<file path="config.mk">
export PLATFORM = asap7
export DESIGN_NAME = div_operand_align
export DESIGN_NICKNAME = d
export VERILOG_FILES = /design/src/rtl/div_operand_align.sv
export SDC_FILE = /design/constraint.sdc
export NUM_CORES = 1
export LEC_CHECK = 0
export ABC_AREA = 0
export BUFFER_PORTS_ARGS = -buffer_cell BUFx2_ASAP7_75t_R
export CAP_MARGIN = 10
export CELL_PAD_IN_SITES_DETAIL_PLACEMENT = 2
export CELL_PAD_IN_SITES_GLOBAL_PLACEMENT = 2
export CORE_UTILIZATION = 42
export CORNER = BC
export DETAILED_ROUTE_END_ITERATION = 8
export PLACE_DENSITY_LB_ADDON = 0.1
export SLEW_MARGIN = 10
export SYNTH_ARGS = -nofsm -noshare
export SYNTH_HDL_FRONTEND = slang
export SYNTH_SLANG_ARGS = --single-unit
</file>
<file path="constraint.sdc">
# times in ps, capacitances in fF
create_clock -name CLK -period 294 [get_ports CLK]
set_input_delay 58.8 -clock CLK [delete_from_list [all_inputs] [get_ports CLK]]
set_output_delay 58.8 -clock CLK [all_outputs]
set_load 5 [all_outputs]
</file>
<file path="src/rtl/div_operand_align.sv">
// Pairs each dividend with the reciprocal of its divisor returned by a fixed-latency unit.
// Latency: first out_valid LAT+2 cycles after accept; in_ready drops at DEPTH outstanding or while draining.
module div_operand_align #(
    parameter int DEPTH = 16,
    parameter int LAT   = 9
) (
    input  logic        CLK,
    input  logic        nRST,
    input  logic        in_valid,
    output logic        in_ready,
    input  logic [31:0] in_a,
    input  logic [31:0] in_b,
    output logic        rec_valid,
    output logic [31:0] rec_data,
    input  logic        rec_result_valid,
    input  logic [31:0] rec_result_data,
    output logic        out_valid,
    input  logic        out_ready,
    output logic [31:0] out_a,
    output logic [31:0] out_recip,
    output logic        out_dbz,
    output logic        align_err
);

    localparam int PW = (DEPTH > 1) ? $clog2(DEPTH) : 1;
    localparam int CW = PW + 1;
    localparam int DW = $clog2(LAT + 2);
    localparam logic [CW-1:0] FULL_CNT  = CW'(DEPTH);
    localparam logic [DW-1:0] DRAIN_CYC = DW'(LAT + 1);

    logic [CW-1:0] r_count;
    logic [CW-1:0] r_res_cnt;
    logic [PW-1:0] r_div_wr;
    logic [PW-1:0] r_div_rd;
    logic [PW-1:0] r_res_wr;
    logic [PW-1:0] r_res_rd;
    logic [32:0]   r_div_mem [DEPTH];
    logic [31:0]   r_res_mem [DEPTH];
    logic [DW-1:0] r_drain_cnt;
    logic          r_rec_vld;
    logic [31:0]   r_rec_dat;
    logic          r_out_vld;
    logic [31:0]   r_out_a;
    logic [31:0]   r_out_recip;
    logic          r_out_dbz;
    logic          r_align_err;

    logic          w_draining;
    logic          w_acc;
    logic          w_pop;
    logic          w_res_req;
    logic          w_res_drop;
    logic          w_res_wr;
    logic          w_dbz;
    logic [CW-1:0] w_count_nxt;
    logic [CW-1:0] w_res_cnt_nxt;
    logic [CW-1:0] w_div_left;
    logic [CW-1:0] w_res_left;
    logic [PW-1:0] w_div_rd_nxt;
    logic [PW-1:0] w_res_rd_nxt;
    logic [32:0]   w_div_head;
    logic [31:0]   w_res_head;
    logic          w_out_vld_nxt;

    // Results still in flight from before reset come back during the drain window and are discarded.
    assign w_draining = (r_drain_cnt != '0);
    assign in_ready   = (r_count < FULL_CNT) && !w_draining && nRST;

    always_comb begin
        w_acc         = in_valid && in_ready;
        w_pop         = r_out_vld && out_ready;
        w_dbz         = (in_b[30:0] == 31'd0);
        w_res_req     = rec_result_valid && !w_draining;
        w_res_drop    = w_res_req && ((r_count == '0) || (r_res_cnt == FULL_CNT));
        w_res_wr      = w_res_req && !w_res_drop;
        w_div_left    = r_count - CW'(w_pop);
        w_res_left    = r_res_cnt - CW'(w_pop);
        w_count_nxt   = w_div_left + CW'(w_acc);
        w_res_cnt_nxt = w_res_left + CW'(w_res_wr);
        w_div_rd_nxt  = r_div_rd + PW'(w_pop);
        w_res_rd_nxt  = r_res_rd + PW'(w_pop);
        w_out_vld_nxt = (w_count_nxt != '0) && (w_res_cnt_nxt != '0);
        // An entry written into an otherwise-empty FIFO becomes the head in the same cycle.
        w_div_head    = (w_acc && (w_div_left == '0)) ? {in_a, w_dbz} : r_div_mem[w_div_rd_nxt];
        w_res_head    = (w_res_wr && (w_res_left == '0)) ? rec_result_data : r_res_mem[w_res_rd_nxt];
    end

    always_ff @(posedge CLK) begin
        if (w_acc) begin
            r_div_mem[r_div_wr] <= {in_a, w_dbz};
        end
        if (w_res_wr) begin
            r_res_mem[r_res_wr] <= rec_result_data;
        end
    end

    always_ff @(posedge CLK) begin
        if (!nRST) begin
            r_count     <= '0;
            r_res_cnt   <= '0;
            r_div_wr    <= '0;
            r_div_rd    <= '0;
            r_res_wr    <= '0;
            r_res_rd    <= '0;
            r_drain_cnt <= DRAIN_CYC;
            r_rec_vld   <= 1'b0;
            r_rec_dat   <= '0;
            r_out_vld   <= 1'b0;
            r_out_a     <= '0;
            r_out_recip <= '0;
            r_out_dbz   <= 1'b0;
            r_align_err <= 1'b0;
        end else begin
            if (w_draining) begin
                r_drain_cnt <= r_drain_cnt - DW'(1);
            end
            r_count     <= w_count_nxt;
            r_res_cnt   <= w_res_cnt_nxt;
            r_div_wr    <= r_div_wr + PW'(w_acc);
            r_res_wr    <= r_res_wr + PW'(w_res_wr);
            r_div_rd    <= w_div_rd_nxt;
            r_res_rd    <= w_res_rd_nxt;
            r_rec_vld   <= w_acc;
            if (w_acc) begin
                r_rec_dat <= in_b;
            end
            r_out_vld   <= w_out_vld_nxt;
            r_out_a     <= w_out_vld_nxt ? w_div_head[32:1] : 32'd0;
            r_out_dbz   <= w_out_vld_nxt ? w_div_head[0]    : 1'b0;
            r_out_recip <= w_out_vld_nxt ? w_res_head       : 32'd0;
            r_align_err <= r_align_err || w_res_drop;
        end
    end

    assign rec_valid = r_rec_vld;
    assign rec_data  = r_rec_dat;
    assign out_valid = r_out_vld;
    assign out_a     = r_out_a;
    assign out_recip = r_out_recip;
    assign out_dbz   = r_out_dbz;
    assign align_err = r_align_err;

endmodule

</file>
==> metrics <==
number of instances on the worst hold path 2; destination of the worst register-to-register timing path r_res_mem[7][1]; CTS clock-pin slew for the worst setup and hold paths 18 ps; Placement Rows 162; Detail Route M4 WL 966 um; capture endpoint of the worst hold path r_div_mem[15][3]; endpoint kind of the worst setup timing path flip-flop; power density cells 14,190 mW/mm^2; Cells after DPL 6,529; maximum resistive drop on vdd 5.969 mV; count of TritonRoute iterations in the first routing pass 4; maximum frequency from static timing analysis 3449 MHz; required arrival time at the worst endpoint 359 ps; sum of overflow across all layers after global routing 0; setup slack of the worst register-to-register path 4 ps; multi-input logic area 412.4 um^2; MaxCap Viol Count 0; Synth top area share 42.26%; final setup skew 10.40 ps; switching power summed over all nets 2.510 mW; start point of the worst hold path in_a[2]; Final setup viols 0; CTS tree done; leakage power total 708.1 nW; critical path fanouts, max 24; cell at the root of the clock tree BUFx16f_ASAP7_75t_R; insertion delay of the later-clocked pin in the worst-skew pair 79 ps; Gate power share 3.7%; post-synthesis register bit count 1,170; Final GP Congestion 0.5715; transition time at the pin with the least slew margin 145.5 ps; Clock Sink Count 1,170; startpoint of the worst register-to-register path r_drain_cnt[3]; Port Buf Inserts 201; part of the power in registers 49.0%; Net Count, Synth 6,140; Worst EP arrival 355 ps; Final Non-Filler Cells 6,665; global router's overall resource usage 12.09%; Max-slew headroom 54.52%; num ports 202; total length of routed M3 wires 11,110 um; outcome finished clean; final antenna-violating net count 0; Final Max Tran Viols 0; Die Area 0.002101 mm^2; Final Cycle Share 98.63%; global-route wire length before repair 31,920 um; mean instance size in the synthesized netlist 0.1337 um^2; total standard cell area after synthesis 807.2 um^2; placeable core region 0.001916 mm^2; Via Count 55,800; worst slack, placed -16.39 ps; total CTS buffers 66; number of antenna cells inserted 0; sequential element share of the synthesized area 42.26%; wire length per cell after detailed routing 3.260 um; Clock Tree Buf Depth 3; share of synthesized flip-flops with an asynchronous set or reset 0%; part of the total power dissipated in the clock network 47.3%; 1st-iter DRT viols 1,055; hold slack 13.92 ps; most common flop cell mapped by yosys DFFHQNx1_ASAP7_75t_R; NumNets Final 6,310; area occupied by registers 341.2 um^2; kind of path behind the tightest hold check input pin to flip-flop; nature of the critical path startpoint flip-flop; Filler Cells Inserted 11,420; effective utilization at floorplan 42.14%; M2 routed wirelength after detailed routing 9145 um; Vias/cell 8.372; Synth cell types 44; HPWL reported at the end of detailed placement 14,880 um; total wirelength of the detailed-routed design 21,730 um; final worst setup slack 4.022 ps; total DRC errors in the routed layout 0; Die W 45.84 um; internal power 9.996 mW; cell accounting for the most synthesized area DFFHQNx1_ASAP7_75t_R; proportion of layout cells with a drive suffix above 1 40.34%; Yosys warnings 1; Worst Reg-to-Reg Cells 8; number of instances in the synthesized netlist 6,039; pin count of the biggest net entering global routing 65; CTS H-tree lvls 3; proportion of total power due to net switching 20.07%; height of the chip 45.84 um; via count of the first global-routing pass 52,600; area added between synthesis and finish 9.175%; Util after Layout 46.01%; number of failing hold endpoints at the final stage 0; largest cells by area after synthesis DFFHQNx1_ASAP7_75t_R (42%), OA21x2_ASAP7_75t_R (12%), NAND2x1_ASAP7_75t_R (12%); category of the most critical setup path flip-flop to flip-flop; post-route minimum period 290.0 ps
[worst max-delay path by stage]
stage	startpoint	to	slack (ps)	cells after the start
after floorplan	out_ready	out_a[14]	20	10
after global placement	out_ready	out_recip[10]	-19	10
after detailed placement	out_ready	out_recip[2]	-16	10
after CTS	out_valid	out_recip[4]	7	9
after global routing	out_valid	out_recip[10]	-0.2	9
final	r_drain_cnt[3]	r_res_mem[7][1]	4	8
[metrics by stage]
| stage | setup TNS, ps | cell area, um^2 | power [mW] |
|---|---|---|---|
| 4_1_cts | 0 | 880.8 | 12.57 |
| 3_5_place_dp | -428.4 | 842.5 | 6.801 |
| 6_report | 0 | 881.3 | 12.51 |
| 2_1_floorplan | 0 | 807.2 | 6.686 |
| 5_1_grt | -0.1501 | 881.3 | 12.74 |
| 3_3_place_gp | -428.0 | 842.5 | 6.798 |
[registers in the layout, summed over array words and instances (netlist names)]
signal,flops
r_res_mem,512
r_div_mem,528
out_dbz,1
out_a,32
rec_data,32
r_drain_cnt,4
rec_valid,1
r_res_cnt,5
r_res_wr,4
align_err,1
r_res_rd,4
out_recip,32
r_div_wr,4
r_count,5
r_div_rd,4
out_valid,1
[Yosys cell counts (all sizes together) (8+ instances only)]
master     n
AND2     258
AND3     138
AND4      68
AND5      12
AO21     378
AO221     31
AOI221    61
BUF      580
DFFHQN  1170
INV      217
NAND2   1085
NOR2     172
OA21     957
OA211    223
OA22      94
OA31      30
OAI21     35
OAI22    125
OR2       76
OR3      155
OR4      111
OR5       12
XNOR2     24
XOR2       8
[routing by layer]
layer / vias up / share of wire [%] / track usage, %
M1: 21060 / - / -
M2: 32630 / 42 / 28.47
M3: 1786 / 51 / 26.42
M4: 320 / 4.4 / 1.567
M5: 0 / 2.3 / 1.887
M6: 0 / 0 / 0
M7: - / 0 / 0
[power by group through the flow]
stage          registers (mW)  clock network, mW  logic, mW
2_1_floorplan            6.34                  0      0.351
3_3_place_gp             6.34                  0      0.460
3_5_place_dp             6.34                  0      0.463
4_1_cts                  6.13               5.97      0.469
5_1_grt                  6.12               6.14      0.489
6_report                 6.12               5.92      0.467
[cell families after synthesis]
group / count (synthesis) / share of synthesized area [%]
simple gates: 2088 / 23.13
compound gates: 1952 / 27.16
xor+xnor: 32 / 0.6358
buf+inv: 797 / 6.816
flops: 1170 / 42.26
[critical path: stages, from the launching register on]
cell                  delay (ps)
DFFHQNx1_ASAP7_75t_R          41
AND4x2_ASAP7_75t_R            31
NAND2x1_ASAP7_75t_R           13
OR2x6_ASAP7_75t_R             25
OR3x4_ASAP7_75t_R             36
OR3x2_ASAP7_75t_R             27
BUFx6f_ASAP7_75t_R            17
NAND2x2_ASAP7_75t_R           26
OA21x2_ASAP7_75t_R            18
[cell usage in the layout (no fill, tap or decap), types with 35 or more instances in the layout]
cell type             netlist  routed
AND2x2_ASAP7_75t_R        256     256
BUFx3_ASAP7_75t_R          90     252
OAI22x1_ASAP7_75t_R       125     125
OR4x1_ASAP7_75t_R         109     106
NAND2x1_ASAP7_75t_R      1083    1079
OA211x2_ASAP7_75t_R       223     223
BUFx6f_ASAP7_75t_R         21     214
AND3x1_ASAP7_75t_R        137     137
BUFx24_ASAP7_75t_R          0      64
DFFHQNx1_ASAP7_75t_R     1170    1168
NOR2x1_ASAP7_75t_R        172     172
OA21x2_ASAP7_75t_R        957     957
BUFx2_ASAP7_75t_R         461     227
AND4x1_ASAP7_75t_R         68      67
OAI21x1_ASAP7_75t_R        35      35
AO21x1_ASAP7_75t_R        378     376
OR2x2_ASAP7_75t_R          76      75
OR3x1_ASAP7_75t_R         150     135
AOI221x1_ASAP7_75t_R       61      61
OA22x2_ASAP7_75t_R         94      94
INVx1_ASAP7_75t_R         214     213
[cell type report]
class                   instances  area share (%)
multi-input cells            4072           46.80
flip-flops and latches       1170           38.72
repair buffers                682           7.828
clock buffers                 112           4.164
well taps                     406           1.343
inverters                     217           1.089
clock inverters                 6         0.06121
[repair_timing]
item	CTS	global route
hold buffers	15	0
hold endpoints to repair	63	0
resized for setup	0	4
setup buffers	0	3
endpoints found under the setup margin	0	7
(Power assumes the default switching activity.)
